## config.mk

```make
export PLATFORM = asap7
export DESIGN_NAME = pc_sequencer
export DESIGN_NICKNAME = d
export VERILOG_FILES = /design/src/rtl/cpu_pkg.sv /design/src/rtl/ras_stack.sv /design/src/rtl/pc_sequencer.sv
export SDC_FILE = /design/constraint.sdc
export NUM_CORES = 1
export LEC_CHECK = 0
export BUFFER_PORTS_ARGS = -buffer_cell BUFx4_ASAP7_75t_R
export CAP_MARGIN = 20
export CORE_ASPECT_RATIO = 0.8
export CORE_MARGIN = 1
export CORE_UTILIZATION = 55
export CORNER = WC
export CTS_BUF_LIST = BUFx4_ASAP7_75t_R
export DETAILED_ROUTE_END_ITERATION = 8
export PLACE_DENSITY = 0.89
export SLEW_MARGIN = 20
export SYNTH_ARGS = -nofsm -noshare
export SYNTH_HDL_FRONTEND = slang
export SYNTH_SLANG_ARGS = --single-unit
```

## constraint.sdc

```tcl
# times in ps, capacitances in fF
create_clock -name clock -period 570 [get_ports clock]
set_input_delay 28.5 -clock clock [delete_from_list [all_inputs] [get_ports clock]]
set_output_delay 28.5 -clock clock [all_outputs]
set_load 2 [all_outputs]
```

## src/rtl/cpu_pkg.sv

```systemverilog
// Shared definitions for the next-PC sequencer: default sizes, run/halt
// state encoding and the next-PC source select.
package cpu_pkg;

    localparam int         DEF_AW        = 8;
    localparam int         DEF_DEPTH     = 4;
    localparam logic [7:0] DEF_TRAP_ADDR = 8'hF0;

    typedef enum logic {
        RUN  = 1'b0,
        HALT = 1'b1
    } state_t;

    typedef enum logic [2:0] {
        SEL_HOLD = 3'd0,
        SEL_RET  = 3'd1,
        SEL_CALL = 3'd2,
        SEL_JMP  = 3'd3,
        SEL_BR   = 3'd4,
        SEL_INC  = 3'd5,
        SEL_TRAP = 3'd6
    } sel_t;

endpackage

```

## src/rtl/ras_stack.sv

```systemverilog
// DEPTH-entry return-address LIFO. Push and pop are ignored when full or
// empty respectively; the caller decides what misuse means.
module ras_stack
    import cpu_pkg::*;
#(
    parameter int AW    = DEF_AW,
    parameter int DEPTH = DEF_DEPTH,
    localparam int IW   = $clog2(DEPTH),
    localparam int DW   = IW + 1
) (
    input  logic          clock,
    input  logic          reset,
    input  logic          push,
    input  logic          pop,
    input  logic [AW-1:0] din,
    output logic [AW-1:0] top,
    output logic          full,
    output logic          empty,
    output logic [DW-1:0] depth
);

    logic [AW-1:0] r_mem [DEPTH];
    logic [DW-1:0] r_sp;
    logic [IW-1:0] w_sp_lo;
    logic [IW-1:0] w_top_idx;

    assign w_sp_lo   = r_sp[IW-1:0];
    assign w_top_idx = w_sp_lo - 1'b1;
    assign full      = (r_sp == DW'(DEPTH));
    assign empty     = (r_sp == '0);
    assign depth     = r_sp;
    assign top       = r_mem[w_top_idx];

    always_ff @(posedge clock or negedge reset) begin
        if (!reset) begin
            r_sp <= '0;
            for (int i = 0; i < DEPTH; i++) begin
                r_mem[i] <= '0;
            end
        end else begin
            // Push has precedence only in the unlikely case both arrive.
            if (push && !full) begin
                r_mem[w_sp_lo] <= din;
                r_sp           <= r_sp + 1'b1;
            end else if (pop && !empty) begin
                r_sp <= r_sp - 1'b1;
            end
        end
    end

endmodule

```

## src/rtl/pc_sequencer.sv

```systemverilog
// Next-PC generator: priority mux over hold/ret/call/jump/branch/increment,
// return-address stack with sticky misuse trap, and a run/halt FSM.
module pc_sequencer
    import cpu_pkg::*;
#(
    parameter int            AW        = DEF_AW,
    parameter int            DEPTH     = DEF_DEPTH,
    parameter logic [AW-1:0] TRAP_ADDR = AW'(DEF_TRAP_ADDR)
) (
    input  logic                     clock,
    input  logic                     reset,
    input  logic [AW-1:0]            pc_cur,
    input  logic                     stall,
    input  logic                     branch_taken,
    input  logic [AW-1:0]            branch_target,
    input  logic                     jump,
    input  logic                     call,
    input  logic [AW-1:0]            jump_target,
    input  logic                     ret,
    input  logic                     halt,
    input  logic                     resume,
    output logic [AW-1:0]            pc_next,
    output logic                     halted,
    output logic [$clog2(DEPTH):0]   stack_depth,
    output logic                     stack_err
);

    state_t                   r_state;
    logic                     r_err;
    sel_t                     w_sel;
    logic [AW-1:0]            w_inc;
    logic [AW-1:0]            w_top;
    logic                     w_full;
    logic                     w_empty;
    logic                     w_push;
    logic                     w_pop;
    logic [$clog2(DEPTH):0]   w_depth;

    assign w_inc = pc_cur + 1'b1;

    // Priority decode; misuse of the stack turns into a trap select.
    always_comb begin
        w_sel = SEL_INC;
        if (r_state == HALT || stall) begin
            w_sel = SEL_HOLD;
        end else if (ret) begin
            w_sel = w_empty ? SEL_TRAP : SEL_RET;
        end else if (call) begin
            w_sel = w_full ? SEL_TRAP : SEL_CALL;
        end else if (jump) begin
            w_sel = SEL_JMP;
        end else if (branch_taken) begin
            w_sel = SEL_BR;
        end
    end

    always_comb begin
        pc_next = w_inc;
        case (w_sel)
            SEL_HOLD: pc_next = pc_cur;
            SEL_RET:  pc_next = w_top;
            SEL_CALL: pc_next = jump_target;
            SEL_JMP:  pc_next = jump_target;
            SEL_BR:   pc_next = branch_target;
            SEL_TRAP: pc_next = TRAP_ADDR;
            default:  pc_next = w_inc;
        endcase
    end

    assign w_push = (w_sel == SEL_CALL);
    assign w_pop  = (w_sel == SEL_RET);

    ras_stack #(
        .AW    (AW),
        .DEPTH (DEPTH)
    ) u_ras (
        .clock (clock),
        .reset (reset),
        .push  (w_push),
        .pop   (w_pop),
        .din   (w_inc),
        .top   (w_top),
        .full  (w_full),
        .empty (w_empty),
        .depth (w_depth)
    );

    always_ff @(posedge clock or negedge reset) begin
        if (!reset) begin
            r_state <= RUN;
            r_err   <= 1'b0;
        end else begin
            if (w_sel == SEL_TRAP) begin
                r_err <= 1'b1;
            end
            case (r_state)
                RUN:     if (halt && !stall) r_state <= HALT;
                HALT:    if (resume)         r_state <= RUN;
                default: r_state <= RUN;
            endcase
        end
    end

    assign halted      = (r_state == HALT);
    assign stack_err   = r_err;
    assign stack_depth = w_depth;

endmodule

```

## asap7_excerpts/config.mk

```make
# From asap7/config.mk (excerpt)
# A value set with ?= is a default, which the design's own settings replace.
export DONT_USE_CELLS          = *x1p*_ASAP7* *xp*_ASAP7*
export DONT_USE_CELLS          += SDF* ICG*
export IO_PLACER_H             ?= M4
export IO_PLACER_V             ?= M5
export PLACE_DENSITY ?= 0.60
export MIN_ROUTING_LAYER       ?= M2
export MIN_CLK_ROUTING_LAYER   ?= M4
export MAX_ROUTING_LAYER       ?= M7
```

## asap7_excerpts/tech.lef

```lef
# From asap7/lef/asap7_tech_1x_201209.lef (excerpt)
LAYER M1
  TYPE ROUTING ;
  DIRECTION VERTICAL ;
  PITCH 0.036 ;
  WIDTH 0.018 ;
END M1
LAYER M2
  TYPE ROUTING ;
  DIRECTION HORIZONTAL ;
  WIDTH 0.018 ;
  PITCH 0.045 0.036 ;
END M2
LAYER M3
  TYPE ROUTING ;
  DIRECTION VERTICAL ;
  PITCH 0.036 ;
  WIDTH 0.018 ;
END M3
LAYER M4
  TYPE ROUTING ;
  DIRECTION HORIZONTAL ;
  PITCH 0.048 ;
  WIDTH 0.024 ;
END M4
LAYER M5
  TYPE ROUTING ;
  DIRECTION VERTICAL ;
  PITCH 0.048 ;
  WIDTH 0.024 ;
END M5
LAYER M6
  TYPE ROUTING ;
  DIRECTION HORIZONTAL ;
  PITCH 0.064 ;
  WIDTH 0.032 ;
END M6
LAYER M7
  TYPE ROUTING ;
  DIRECTION VERTICAL ;
  PITCH 0.064 ;
  WIDTH 0.032 ;
  TYPE ROUTING ;
  DIRECTION VERTICAL ;
END M7
# From asap7/lef/asap7sc7p5t_28_R_1x_220121a.lef (excerpt)
SITE asap7sc7p5t
  CLASS CORE ;
  SIZE 0.054 BY 0.270 ;
END asap7sc7p5t
```

## asap7_excerpts/setRC.tcl

```tcl
# From asap7/setRC.tcl (excerpt)
# kohm/um and fF/um, for estimates until the routed wires are extracted.
set_layer_rc -layer M2 -resistance 4.62311E-02 -capacitance 1.84542E-01
set_layer_rc -layer M3 -resistance 3.63251E-02 -capacitance 1.53955E-01
set_layer_rc -layer M4 -resistance 2.03083E-02 -capacitance 1.89434E-01
set_layer_rc -layer M5 -resistance 1.93005E-02 -capacitance 1.71593E-01
set_layer_rc -layer M6 -resistance 1.18619E-02 -capacitance 1.76146E-01
set_layer_rc -layer M7 -resistance 1.25311E-02 -capacitance 1.47030E-01
set_wire_rc -signal -resistance 3.23151E-02 -capacitance 1.73323E-01
set_wire_rc -clock -resistance 5.13971E-02 -capacitance 1.44549E-01
```

## asap7_excerpts/cells.lib

```liberty
/* Parts of the Liberty data used for synthesis and timing (excerpt, values as in the source). It
   holds, for a selection of cell families, the type with the most total area after synthesis of the
   first run. Some cells of the worst setup path after layout of the first run are included. Some of
   that path's arcs have their delay table, with only the index points near the path's slews and
   loads. Where several tables fit an arc's edges, the slowest sets its delay; tables that set no
   delay on this path are left out. The other tables are samples, cut to their first index points.
   All files have the units and conditions of the first. Everything else is left out. */
/* asap7/lib/NLDM/asap7sc7p5t_AO_RVT_SS_nldm_211120.lib.gz */
library (asap7sc7p5t_AO_RVT_SS_nldm_211120) {
  delay_model : table_lookup;
  capacitive_load_unit (1,ff);
  leakage_power_unit : "1pW";
  time_unit : "1ps";
  voltage_unit : "1V";
  nom_temperature : 100;
  nom_voltage : 0.63;
  operating_conditions (PVT_0P63V_100C) {
    process : 1;
    temperature : 100;
    voltage : 0.63;
  }
  lu_table_template (delay_template_7x7_x1) {
    variable_1 : input_net_transition;
    variable_2 : total_output_net_capacitance;
  }
  cell (AO21x1_ASAP7_75t_R) {
    area : 0.08748;
    pin (Y) {
      direction : output;
      function : "(A1 * A2) + (B)";
      timing () {
        related_pin : "B";
        timing_sense : positive_unate;
        timing_type : combinational;
        when : "(!A1 * A2)";
        cell_fall (delay_template_7x7_x1) {
          index_1 ("10, 20, 40");
          index_2 ("0.72, 1.44");
          values ( \
            "32.5565, 37.1781", \
            "34.9007, 39.5338", \
            "39.6074, 44.2429" \
          );
        }
      }
    }
    pin (A1) {
      direction : input;
      capacitance : 0.514506;
      rise_capacitance : 0.514506;
      fall_capacitance : 0.50706;
    }
    pin (A2) {
      direction : input;
      capacitance : 0.528252;
      rise_capacitance : 0.528014;
      fall_capacitance : 0.528252;
    }
    pin (B) {
      direction : input;
      capacitance : 0.529141;
      rise_capacitance : 0.525341;
      fall_capacitance : 0.529141;
    }
  }
  cell (AOI21x1_ASAP7_75t_R) {
    area : 0.11664;
    leakage_power () {
      value : 1808.77;
    }
    pin (Y) {
      direction : output;
      function : "(!A1 * !B) + (!A2 * !B)";
    }
    pin (A1) {
      direction : input;
      capacitance : 1.02945;
      rise_capacitance : 1.02081;
      fall_capacitance : 1.02945;
    }
    pin (A2) {
      direction : input;
      capacitance : 0.885352;
      rise_capacitance : 0.885352;
      fall_capacitance : 0.883103;
    }
    pin (B) {
      direction : input;
      capacitance : 1.06635;
      rise_capacitance : 1.06635;
      fall_capacitance : 1.06424;
    }
  }
}
/* asap7/lib/NLDM/asap7sc7p5t_INVBUF_RVT_SS_nldm_220122.lib.gz */
library (asap7sc7p5t_INVBUF_RVT_SS_nldm_211120) {
  lu_table_template (delay_template_7x7_x1) {
    variable_1 : input_net_transition;
    variable_2 : total_output_net_capacitance;
  }
  cell (BUFx10_ASAP7_75t_R) {
    area : 0.20412;
    pin (Y) {
      direction : output;
      function : "A";
      timing () {
        related_pin : "A";
        timing_sense : positive_unate;
        timing_type : combinational;
        cell_rise (delay_template_7x7_x1) {
          index_1 ("40, 80");
          index_2 ("11.52, 23.04, 46.08");
          values ( \
            "45.3719, 53.6975, 69.3095", \
            "57.3726, 65.8428, 81.4263" \
          );
        }
      }
    }
    pin (A) {
      direction : input;
      capacitance : 1.12356;
      rise_capacitance : 1.12356;
      fall_capacitance : 1.12334;
    }
  }
}
/* asap7/lib/NLDM/asap7sc7p5t_OA_RVT_SS_nldm_211120.lib.gz */
library (asap7sc7p5t_OA_RVT_SS_nldm_211120) {
  cell (OA21x2_ASAP7_75t_R) {
    area : 0.10206;
    leakage_power () {
      value : 2495.68;
    }
    pin (Y) {
      direction : output;
      function : "(A1 * B) + (A2 * B)";
    }
    pin (A1) {
      direction : input;
      capacitance : 0.513005;
      rise_capacitance : 0.508331;
      fall_capacitance : 0.513005;
    }
    pin (A2) {
      direction : input;
      capacitance : 0.542924;
      rise_capacitance : 0.542924;
      fall_capacitance : 0.542145;
    }
    pin (B) {
      direction : input;
      capacitance : 0.531608;
      rise_capacitance : 0.531608;
      fall_capacitance : 0.525547;
    }
  }
}
/* asap7/lib/NLDM/asap7sc7p5t_SEQ_RVT_SS_nldm_220123.lib */
library (asap7sc7p5t_SEQ_RVT_SS_nldm_220123) {
  power_lut_template (passive_power_template_7x1) {
    variable_1 : input_transition_time;
  }
  cell (DFFASRHQNx1_ASAP7_75t_R) {
    area : 0.37908;
    leakage_power () {
      value : 4004.39;
    }
    pin (QN) {
      direction : output;
      function : "IQN";
    }
    pin (CLK) {
      direction : input;
      capacitance : 0.433982;
      rise_capacitance : 0.433982;
      fall_capacitance : 0.433396;
      internal_power () {
        when : "(!D * !RESETN * !SETN * !QN)";
        rise_power (passive_power_template_7x1) {
          index_1 ("5, 10, 20");
          values ( \
            "0.212268, 0.210696, 0.208206" \
          );
        }
      }
    }
    pin (D) {
      direction : input;
      capacitance : 0.527811;
      rise_capacitance : 0.527811;
      fall_capacitance : 0.521693;
    }
    pin (RESETN) {
      direction : input;
      capacitance : 0.704025;
      rise_capacitance : 0.704025;
      fall_capacitance : 0.701066;
    }
    pin (SETN) {
      direction : input;
      capacitance : 1.02641;
      rise_capacitance : 1.02641;
      fall_capacitance : 1.0259;
    }
    ff (IQN,IQNN) {
      clear : "!SETN";
      clocked_on : "CLK";
      next_state : "!D";
      preset : "!RESETN";
    }
  }
}
/* asap7/lib/NLDM/asap7sc7p5t_SIMPLE_RVT_SS_nldm_211120.lib.gz */
library (asap7sc7p5t_SIMPLE_RVT_SS_nldm_211120) {
  lu_table_template (delay_template_7x7_x1) {
    variable_1 : input_net_transition;
    variable_2 : total_output_net_capacitance;
  }
  cell (NAND2x1_ASAP7_75t_R) {
    area : 0.08748;
    leakage_power () {
      value : 1019.9;
    }
    pin (Y) {
      direction : output;
      function : "(!A) + (!B)";
    }
    pin (A) {
      direction : input;
      capacitance : 0.924899;
      rise_capacitance : 0.924899;
      fall_capacitance : 0.89242;
    }
    pin (B) {
      direction : input;
      capacitance : 0.924444;
      rise_capacitance : 0.924352;
      fall_capacitance : 0.924444;
    }
  }
  cell (NAND2x2_ASAP7_75t_R) {
    area : 0.1458;
    pin (Y) {
      direction : output;
      function : "(!A) + (!B)";
      timing () {
        related_pin : "B";
        timing_sense : negative_unate;
        timing_type : combinational;
        cell_fall (delay_template_7x7_x1) {
          index_1 ("20, 40, 80");
          index_2 ("1.44, 2.88");
          values ( \
            "13.8464, 17.4987", \
            "17.7914, 22.8616", \
            "22.7876, 29.7979" \
          );
        }
      }
    }
    pin (A) {
      direction : input;
      capacitance : 1.79122;
      rise_capacitance : 1.79122;
      fall_capacitance : 1.73033;
    }
    pin (B) {
      direction : input;
      capacitance : 1.91095;
      rise_capacitance : 1.91095;
      fall_capacitance : 1.90864;
    }
  }
  cell (OR3x1_ASAP7_75t_R) {
    area : 0.08748;
    pin (Y) {
      direction : output;
      function : "(A) + (B) + (C)";
      timing () {
        related_pin : "C";
        timing_sense : positive_unate;
        timing_type : combinational;
        cell_fall (delay_template_7x7_x1) {
          index_1 ("20, 40");
          index_2 ("0.72, 1.44");
          values ( \
            "46.2898, 51.8108", \
            "49.9615, 55.4759" \
          );
        }
      }
    }
    pin (A) {
      direction : input;
      capacitance : 0.549179;
      rise_capacitance : 0.549179;
      fall_capacitance : 0.548439;
    }
    pin (B) {
      direction : input;
      capacitance : 0.510903;
      rise_capacitance : 0.504309;
      fall_capacitance : 0.510903;
    }
    pin (C) {
      direction : input;
      capacitance : 0.511424;
      rise_capacitance : 0.50249;
      fall_capacitance : 0.511424;
    }
  }
}
```

The excerpt's cells in the synthesized netlist of the first run.
Instances and area: DFFASRHQNx1 (count 37, area of all instances 14.026 um^2); OA21x2 (count 30, area of all instances 3.062 um^2); NAND2x1 (count 31, area of all instances 2.712 um^2); AOI21x1 (count 16, area of all instances 1.866 um^2); AO21x1 (count 12, area of all instances 1.050 um^2); OR3x1 (count 9, area of all instances 0.787 um^2); NAND2x2 (count 1, area of all instances 0.146 um^2); types not in the excerpt (24) (count 131, area of all instances 12.845 um^2); total (count 267, area of all instances 36.494 um^2).

Cell delays on the worst setup path of the routed design of the first run. With extracted wires. A load is pins plus wire; the timer also models wire resistance, so a delay can differ from the table's value at that load.

Path kind: register -> output. Launch clock arrival: 79.2 ps.

Arc by arc: DFFASRHQNx1 (arc CLK -> QN, edges rise -> rise, wire delay to the input 0.0 ps, input slew 32.7 ps, fanout 4, load capacitance 3.81 fF, cell delay 114.0 ps, output arrival 193.3 ps); BUFx10 (arc A -> Y, edges rise -> rise, wire delay to the input 0.3 ps, input slew 76.6 ps, fanout 35, load capacitance 29.71 fF, cell delay 65.4 ps, output arrival 259.0 ps); NAND2x2 (arc B -> Y, edges rise -> fall, wire delay to the input 8.6 ps, input slew 63.2 ps, fanout 1, load capacitance 0.59 fF, cell delay 17.0 ps, output arrival 284.7 ps); OA211x2 (arc B -> Y, edges fall -> fall, wire delay to the input 0.1 ps, input slew 19.1 ps, fanout 1, load capacitance 0.69 fF, cell delay 54.0 ps, output arrival 338.8 ps); AO21x1 (arc B -> Y, edges fall -> fall, wire delay to the input 0.1 ps, input slew 21.6 ps, fanout 1, load capacitance 0.94 fF, cell delay 36.6 ps, output arrival 375.5 ps); AO222x2 (arc B2 -> Y, edges fall -> fall, wire delay to the input 0.1 ps, input slew 17.9 ps, fanout 1, load capacitance 0.61 fF, cell delay 63.3 ps, output arrival 438.9 ps); OR3x1 (arc C -> Y, edges fall -> fall, wire delay to the input 0.0 ps, input slew 21.0 ps, fanout 1, load capacitance 0.70 fF, cell delay 46.3 ps, output arrival 485.3 ps); BUFx4 (arc A -> Y, edges fall -> fall, wire delay to the input 0.1 ps, input slew 18.4 ps, fanout 1, load capacitance 2.36 fF, cell delay 43.2 ps, output arrival 528.5 ps).

Arrival: 528.8 ps. Data required time: 541.5 ps. Slack: 12.7 ps.

==> flow_summary.toml, run 1 <==
[route]
wl_per_cell_um = 1.86
top_layer = "M5"
first_iter_violations = 86
avgViaCountPerCell = 6.85
drc_errors = 0
wl_m4_um = 95
route.vias.total = 2755
routed-wl-m3_um = 341
ant_nets = 0
drt-total-wl_um = 747
wl_m2_um = 297
firstDrtPassIters = 3

[timing]
whs_ps = -0.393
period_share_pct = 97.8
timing.fmax_ghz = 1.79
fin_tns_setup_ps = 0
setup_viol = 0
skew_ps = 4.99
slew_viol_final = 0
rsz0062_at_grt = "no"
tightest_slew_ps = 216
hold_viol_final = 1
slew-limit-headroom_pct = 32.6
post-route-min-period_ps = 557

[clock_network]
path_clk_slew_ps = 35
cts_tree = "built"
cts_sinks = 37
cts_made_buffers = 5
cts.path.max_buffers = 2
cts_root_buffer = "BUFx4"
clk_latency_ps = 79
htreeDepth = 2

[yosys]
syn_inst = 267
yosysUniqueCellTypes = 31
syn-cell-area_um2 = 36.5
synthArstFlopShare_pct = 100
yosysSeqAreaShare_pct = 38.4
yosysWarnings = 1
ys.flop_type = "DFFASRHQNx1"
ys_seq_elements = 37
synth_area_per_cell_um2 = 0.137

[grt]
grt_use_total_pct = 9.01
grt_pass1_wl_um = 1200
grt_pass1_vias = 2433
grt_start_max_net_pins = 38
grt_remaining_overflow = 0

[hold_path]
hold_depth = 3
hold-path-endpoint = "u_ras.r_mem[8]"
hold_start = "pc_cur[0]"
hold_path.class = "in -> reg"

[floorplan]
initial_utilization_pct = 57.3
core_um2 = 63.7
die_h_um = 9.29
die_area_um2 = 103
fp-row-count = 26
die_w_um = 11.1
ios = 46

[setup_path]
crit_slowest_cell = "DFFASRHQNx1"
cp_max_fo = 35
worst_ep_arrival_time_ps = 529
critPathCaptureType = "output pin"
rr_worst_depth = 4
r2r_end = "u_ras.r_mem[15]"
start_kind = "register"
slowest_delay_ps = 114
reg2reg_from = "u_ras.depth[0]"
required_ps = 542
worstPathCellList = "BUFx10 -> NAND2x2 -> OA211x2 -> AO21x1 -> AO222x2 -> OR3x1 -> BUFx4"
criticalPathCategory = "reg -> out"
r2r_setup_slack_ps = 88

[layout]
fin_cells = 402
diodes = 0
register_area_um2 = 14.0
area_delta_synth_final_pct = 20.9
n_fill_cell = 316
layout-drive-gt1-share_pct = 42.6
nNetsFinal = 383
multi_input_area_um2 = 19.5

[pwr]
p_leak_nw = 450
peakVddDrop_mv = 1.72
powerDensity_mw_per_mm2 = 6920

[job]
cap_violations = 0

[placed_design]
dp_cells = 386
place_hpwl_um = 556
port_buffers = 45
place.gp.congestion = 0.566

[outcome]
violations = "negative hold slack"
outcome = "finished with violations"
## what timing repair did
item | in CTS | in global routing
resized for setup | 1 | 5
hold endpoints to repair | 38 | 0
hold buffers | 5 | 0
endpoints found under the setup margin | 4 | 5
pin swaps | 0 | 0
setup buffers | 0 | 1
## kinds of logic after synthesis
kind of cell	after synthesis	share of synthesized area, %
xor gates and xnor gates	9	3.96
AOI/OAI and AO/OA	77	23.3
adders and majority gates	1	0.559
buffers and inverters	41	8.31
DFF	37	38.4
other	1	0.120
and+or+nand+nor	101	25.4
## per-stage QoR
stage / hold slack [ps] / util [%] / instance area [um^2] / power, mW / setup WS [ps]
after global placement: 50.7 / 66.7 / 42.5 / 0.264 / 76.2
after CTS: 0.451 / 68.5 / 43.6 / 0.302 / 5.07
final: -0.393 / 69.3 / 44.1 / 0.305 / 12.7
after global routing: 1.13 / 69.3 / 44.1 / 0.315 / 2.81
after floorplan: 0.252 / - / 38.1 / 0.247 / 129
after detailed placement: 52.6 / 66.7 / 42.5 / 0.267 / 65.5
## cells in the mapped netlist, types with 3 or more instances
library cell | instances | area (um^2)
NOR2x1 | 14 | 1.22
AO21x1 | 12 | 1.05
OR4x1 | 3 | 0.306
BUFx3 | 3 | 0.262
INVx1 | 23 | 1.01
OR3x1 | 9 | 0.787
NAND2x1 | 31 | 2.71
BUFx4f | 4 | 0.467
AOI21x1 | 16 | 1.87
OA21x2 | 30 | 3.06
AND3x1 | 9 | 0.787
AO222x2 | 4 | 0.700
XNOR2x2 | 9 | 1.44
OA211x2 | 13 | 1.52
DFFASRHQNx1 | 37 | 14.0
BUFx2 | 5 | 0.365
AND2x2 | 20 | 1.75
AND4x1 | 7 | 0.714
## worst max path at each step
stage | end | slack [ps] | from | depth (start not counted)
6_report | pc_next[4] | 13 | u_ras.depth[1] | 7
5_1_grt | pc_next[7] | 3 | u_ras.depth[1] | 7
4_1_cts | pc_next[4] | 5 | u_ras.depth[1] | 7
3_5_place_dp | u_ras.r_mem[13] | 65 | u_ras.depth[0] | 4
3_3_place_gp | u_ras.r_mem[13] | 76 | u_ras.depth[0] | 4
2_1_floorplan | u_ras.depth[2] | 129 | u_ras.depth[1] | 8
## worst max-delay path: cells and delay by family (launching register included)
family | cells | cell delay (ps)
AOI/OAI and AO/OA | 3 | 154
DFF | 1 | 114
buffers and inverters | 2 | 109
and+or+nand+nor | 2 | 63
## final cells by class
type | count | area share [%]
flip-flops and latches | 37 | 31.8
inverters | 25 | 2.55
clock buffers | 6 | 1.39
multi-input cells | 188 | 44.2
repair buffers | 55 | 12.7
clock inverters | 2 | 0.264
well taps | 52 | 3.44
tie cells | 37 | 3.67
## layout by cell type, fill, tap and decap left out
cell,instances
OR2x2,2
AND4x1,7
NAND2x1,30
OA21x2,30
AO221x1,1
XNOR2x2,9
TIEHIx1,37
NOR2x1,14
OR4x1,1
AND2x2,20
INVx1,23
FAx1,1
DFFASRHQNx1,37
OR4x2,2
AND3x1,9
OAI22x1,1
AND3x2,1
AO21x1,12
BUFx6f,2
AO222x2,4
OR3x1,9
OA211x2,13
AND4x2,1
INVx2,4
NAND2x2,2
BUFx3,1
AND5x1,1
BUFx4,51
AOI21x1,16
NAND3x1,2
BUFx10,1
BUFx2,6
## layer usage
layer,track usage [%],up-vias
M7,0,-
M6,0,0
M5,1.67,0
M4,2.39,19
M3,16.4,225
M2,23.6,1477
M1,-,1034
## flip-flops by register name, indices dropped and copies added, names as in the netlist
signal / cells
stack_err: 1
u_ras.depth: 3
u_ras.r_mem: 32
halted: 1
## report_power, final
group	switching (mW)	internal, mW
clock network	0.0196	0.0155
logic	0.0687	0.0799
registers	0.0175	0.104
(Power assumes the default switching activity.)
==> run 2: changes to the inputs <==
--- a/config.mk
+++ b/config.mk
@@ -10,9 +10,9 @@
 export CORE_ASPECT_RATIO = 0.8
 export CORE_MARGIN = 1
-export CORE_UTILIZATION = 55
+export CORE_UTILIZATION = 53
 export CORNER = WC
 export CTS_BUF_LIST = BUFx4_ASAP7_75t_R
 export DETAILED_ROUTE_END_ITERATION = 8
-export PLACE_DENSITY = 0.89
+export PLACE_DENSITY = 0.9
 export SLEW_MARGIN = 20
 export SYNTH_ARGS = -nofsm -noshare
==> constraint.sdc (replaced) <==
# times in ps, capacitances in fF
create_clock -name clock -period 500 [get_ports clock]
set_input_delay 50 -clock clock [delete_from_list [all_inputs] [get_ports clock]]
set_output_delay 50 -clock clock [all_outputs]
set_load 2 [all_outputs]
==> run 2 against run 1 <==
Compared with the run above:
- largest power group unchanged
- worst hold slack improved by 5.2 ps
- clock power increased by 8.5%
- via count up 3.0%
- cell count is 2.5% higher
- total power increased by 20%
- critical path depth increased by 1
- largest cell class unchanged
- highest routed layer unchanged
- count of clock-buffer cells in the layout shrank 1
- global-route usage grew 0.40 points
- the run ends with negative setup slack unresolved
- clock skew shrank 0.42 ps
- setup slack got worse by 60 ps
- non-clock buffer count up 9
==> flow_summary.toml, run 2 (synthesis results as in run 1) <==
[outcome]
outcome = "finished with violations"
violations = "negative setup slack"

[placed_design]
port_buffers = 45
place_ws_ps = 22.8
place.gp.congestion = 0.542
dp_cells = 395
place_area_um2 = 43.1
place_hpwl_um = 603

[pwr]
powerDensity_mw_per_mm2 = 8070
internal_power_uw = 239
p_leak_nw = 483
pwr-share-clk_pct = 10.4
p_switching_uw = 127
combPwrFrac_pct = 51.8
pwr-share-seq_pct = 37.8
netSwitchingFraction_pct = 34.7
peakVddDrop_mv = 2.28

[floorplan]
die_w_um = 11.3
ios = 46
core_um2 = 67.3
die_area_um2 = 106
initial_utilization_pct = 54.2
fp-row-count = 27
die_h_um = 9.42

[grt]
grt_pass1_wl_um = 1260
grt_pass1_vias = 2549
grt_use_total_pct = 9.41
grt_start_max_net_pins = 38
grt_remaining_overflow = 0

[setup_path]
cp_max_fo = 6
criticalPathCategory = "reg -> out"
crit_slowest_cell = "DFFASRHQNx1"
critPathCaptureType = "output pin"
required_ps = 450
crit_top_cell = "BUFx3"
slowest_delay_ps = 94
worstPathCellList = "BUFx3 -> INVx3 -> BUFx3 -> OR4x2 -> AND4x1 -> OA21x2 -> OR4x1 -> BUFx6f"
start_kind = "register"
crit_family = "simple AND/OR/NAND/NOR gates"
critPathBufInv = 4
worst_ep_arrival_time_ps = 497
r2r_setup_slack_ps = 7
cp.depth = 8
rr_worst_depth = 9

[timing]
rsz0062_at_grt = "yes"
timing.fmax_ghz = 1.83
hold_viol_final = 0
layout_setup_ws_ps = -46.9
period_share_pct = 109
post-route-min-period_ps = 547
tightest_slew_ps = 157
setup_viol = 8
skew_ps = 4.57
slew_viol_final = 0
slew-limit-headroom_pct = 51.1

[clock_network]
path_clk_slew_ps = 33
cts_sinks = 37
htreeDepth = 2
clk_latency_ps = 79
cts_root_buffer = "BUFx4"
cts.path.max_buffers = 2
cts_made_buffers = 5
cts_tree = "built"

[layout]
largest_register_ffs = 32
n_fill_cell = 350
area_delta_synth_final_pct = 24.6
final_cell_mix = "BUFx4, DFFASRHQNx1, TIEHIx1"
nNetsFinal = 392
fin_cells = 412
layout-drive-gt1-share_pct = 44.4
diodes = 0
final_common_cell = "BUFx4"
regMostFlops = "u_ras.r_mem"
fin_area_um2 = 45.5

[route]
drc_errors = 0
route.vias.total = 2837
drt-total-wl_um = 805
avgViaCountPerCell = 6.89
firstDrtPassIters = 4
wl_per_cell_um = 1.95
ant_nets = 0
first_iter_violations = 54

[hold_path]
hold_depth = 3
hold_path.class = "in -> reg"

[job]
cap_violations = 0
-- run 2: cell count changes in the layout (fill, tap and decap cells not counted), sizes merged --
cell / previous run / this run
BUF: 61 / 69
-- run 2: final cells by class --
type	count	area [um^2]	share of cell area [%]
Timing Repair Buffer	64	6.85	15.1
Clock buffer	5	0.510	1.12
Inverter	25	1.15	2.53
Multi-Input combinational cell	188	19.6	43.1
Sequential cell	37	14.0	30.8
Clock inverter	2	0.146	0.321
Tie cell	37	1.62	3.56
Tap cell	54	1.57	3.46
-- run 2: metrics by stage --
step                      util [%]  hold slack, ps  power [mW]  TNS (ps)
after floorplan                  -            21.8       0.282         0
after global placement        64.0            72.4       0.306         0
after detailed placement      64.0            72.7       0.309         0
after CTS                     67.0            4.64       0.361      -308
after global routing          67.6            1.97       0.378      -432
final                         67.6            4.85       0.367      -326
-- run 2: worst reg2reg max path: cells and delay by family, from the launching register on --
| family | cells | stage delay (ps) |
|---|---|---|
| flip-flops | 1 | 94 |
| buffers and inverters | 4 | 117 |
| adder cells (fa/ha/maj) | 1 | 78 |
| AND/OR/NAND/NOR | 3 | 146 |
| AO/OA/AOI/OAI | 1 | 35 |
-- run 2: timing repair --
item	in CTS	in global routing
endpoints found under the hold margin	38	0
resized for setup	24	10
pin swaps	11	7
cloned	0	1
hold buffers	2	0
setup buffers	7	1
endpoints found under the setup margin	8	9
-- run 2: power groups by stage --
stage | Combinational [mW] | Clock [mW] | Sequential (mW)
CTS | 0.183 | 0.0386 | 0.139
global route | 0.197 | 0.0401 | 0.140
floorplan | 0.143 | 0 | 0.139
detailed placement | 0.168 | 0 | 0.141
global placement | 0.165 | 0 | 0.140
finish | 0.190 | 0.0381 | 0.139
-- run 2: metal layers --
layer,wire length [um],share of wire (%),global-route usage (%),vias to the layer above
M7,0,0,0,-
M2,281,35,22.7,1528
M4,135,17,3.44,17
M5,10,1.2,1.61,0
M3,378,47,18.1,241
M6,0,0,0,0
M1,-,-,-,1051
-- run 2: path summary, 6_finish.rpt --
kind | from | end
worst max-delay path | u_ras.depth[0] | pc_next[1]
worst min register to register | u_ras.r_mem[2] | u_ras.r_mem[2]
min in group asynchronous | reset | u_ras.r_mem[10]
worst min-delay path | halt | halted
worst max register to register | u_ras.depth[0] | u_ras.depth[1]
max in group asynchronous | reset | u_ras.r_mem[22]
==> run 3: changes to the inputs <==
Settings changed: CORE_UTILIZATION 53 to 52, CTS_BUF_LIST BUFx4_ASAP7_75t_R to default, PLACE_DENSITY 0.9 to 0.88.
==> run 3 against run 2 <==
Compared with the run above:
- the run still ends with negative setup slack unresolved
- non-clock buffer count rose by 3
- routed wire length decreased by 4.5%
- sequential power barely moved
- clock skew increased by 3.6 ps
- critical path type unchanged
- largest cell class unchanged
==> flow_summary.toml, run 3 (synthesis results as in run 1) <==
[grt]
grt_use_total_pct = 9.08
grt_pass1_vias = 2450
grt_start_max_net_pins = 38
grt_pass1_wl_um = 1240
grt_remaining_overflow = 0

[layout]
final_common_cell = "BUFx4"
nNetsFinal = 395
regMostFlops = "u_ras.r_mem"
diodes = 0
n_fill_cell = 328
final_cell_mix = "BUFx4, DFFASRHQNx1, TIEHIx1"
area_delta_synth_final_pct = 24.1
layout-drive-gt1-share_pct = 44.8
largest_register_ffs = 32

[route]
avgViaCountPerCell = 6.69
wl_per_cell_um = 1.85
first_iter_violations = 71
firstDrtPassIters = 4
ant_nets = 0
drc_errors = 0
route.vias.total = 2783
drt-total-wl_um = 769

[floorplan]
core_um2 = 67.7
fp-row-count = 27
die_area_um2 = 108
die_w_um = 11.4
die_h_um = 9.49
ios = 46
initial_utilization_pct = 53.9

[clock_network]
cts_made_buffers = 5
cts_tree = "built"
cts_sinks = 37
htreeDepth = 2
cts.path.max_buffers = 2
cts_root_buffer = "BUFx2"
path_clk_slew_ps = 56
clk_latency_ps = 79

[timing]
tightest_slew_ps = 133
timing.fmax_ghz = 1.80
post-route-min-period_ps = 554
layout_setup_ws_ps = -54.2
hold_viol_final = 0
fin_tns_setup_ps = -389
slew-limit-headroom_pct = 58.3
slew_viol_final = 0
setup_viol = 8
whs_ps = 7.66
period_share_pct = 111
skew_ps = 8.12
rsz0062_at_grt = "yes"

[setup_path]
critPathCaptureType = "output pin"
worstPathCellList = "BUFx6f -> AND3x1 -> OA211x2 -> AND3x4 -> AO222x2 -> OR3x1 -> BUFx6f"
slowest_delay_ps = 115
crit_top_cell = "BUFx6f"
worst_ep_arrival_time_ps = 504
crit_slowest_cell = "DFFASRHQNx1"
criticalPathCategory = "reg -> out"
start_kind = "register"
required_ps = 450
cp_max_fo = 5

[pwr]
peakVddDrop_mv = 2.39
p_leak_nw = 476
powerDensity_mw_per_mm2 = 7920

[job]
cap_violations = 0

[hold_path]
hold_path.class = "in -> async"

[outcome]
violations = "negative setup slack"
outcome = "finished with violations"

[placed_design]
place_hpwl_um = 584
port_buffers = 45
place.gp.congestion = 0.578
-- run 3: cell types whose count changed in the layout (fill, tap and decap cells not counted), sizes merged --
cell	previous run	this run
BUF	69	73
-- run 3: stage by stage --
stage	power (mW)	cells	util, %	instance area, um^2	setup WS (ps)
after floorplan	0.282	303	-	38.1	58.7
after global placement	0.310	397	64.1	43.4	27.4
after detailed placement	0.312	397	64.1	43.4	21.7
after CTS	0.357	416	66.8	45.2	-51.1
after global routing	0.371	416	66.9	45.3	-66.2
final	0.359	416	66.9	45.3	-54.2
-- run 3: layout make-up --
cell class / instances / area [um^2] / area share, %
multi-input cells: 188 / 19.5 / 43.1
flip-flops and latches: 37 / 14.0 / 31.0
repair buffers: 67 / 6.79 / 15.0
tie cells: 37 / 1.62 / 3.57
well taps: 54 / 1.57 / 3.48
inverters: 25 / 1.14 / 2.51
clock buffers: 6 / 0.437 / 0.966
clock inverters: 2 / 0.175 / 0.386
-- run 3: repair_timing --
action / CTS / global route
endpoints found under the setup margin: 8 / 16
hold buffers: 4 / 0
pin swaps: 4 / 4
setup buffers: 7 / 0
resized for setup: 14 / 3
endpoints found under the hold margin: 38 / 0
-- run 3: power by group --
group          internal (mW)  switching [mW]
sequential             0.118          0.0198
combinational          0.103          0.0829
clock                 0.0113          0.0235
-- run 3: path summary, 6_finish.rpt --
kind                                start              end  slack [ps]  cells after the start
hold / removal                      reset   u_ras.r_mem[6]           8                      2
setup reg to reg           u_ras.depth[1]  u_ras.r_mem[10]          12                      9
hold reg to reg            u_ras.r_mem[0]   u_ras.r_mem[0]          84                      1
min in group clock              pc_cur[0]  u_ras.r_mem[16]          16                      3
max in group asynchronous           reset   u_ras.r_mem[5]         449                      2
setup / recovery           u_ras.depth[0]       pc_next[7]         -54                      7
-- run 3: layer usage --
metal / vias to the layer above / global-route usage [%] / routed length (um)
M7: - / 0 / 0
M5: 0 / 1.63 / 12
M2: 1471 / 23.6 / 300
M3: 239 / 16.4 / 334
M6: 0 / 0 / 0
M4: 15 / 2.90 / 121
M1: 1058 / - / -
-- run 3: worst max-delay path, delay by kind of cell, from the launching register on --
kind                   cells  cell delay [ps]
and+or+nand+nor            3              123
buffers and inverters      2               70
AOI/OAI and AO/OA          2              116
DFF                        1              115
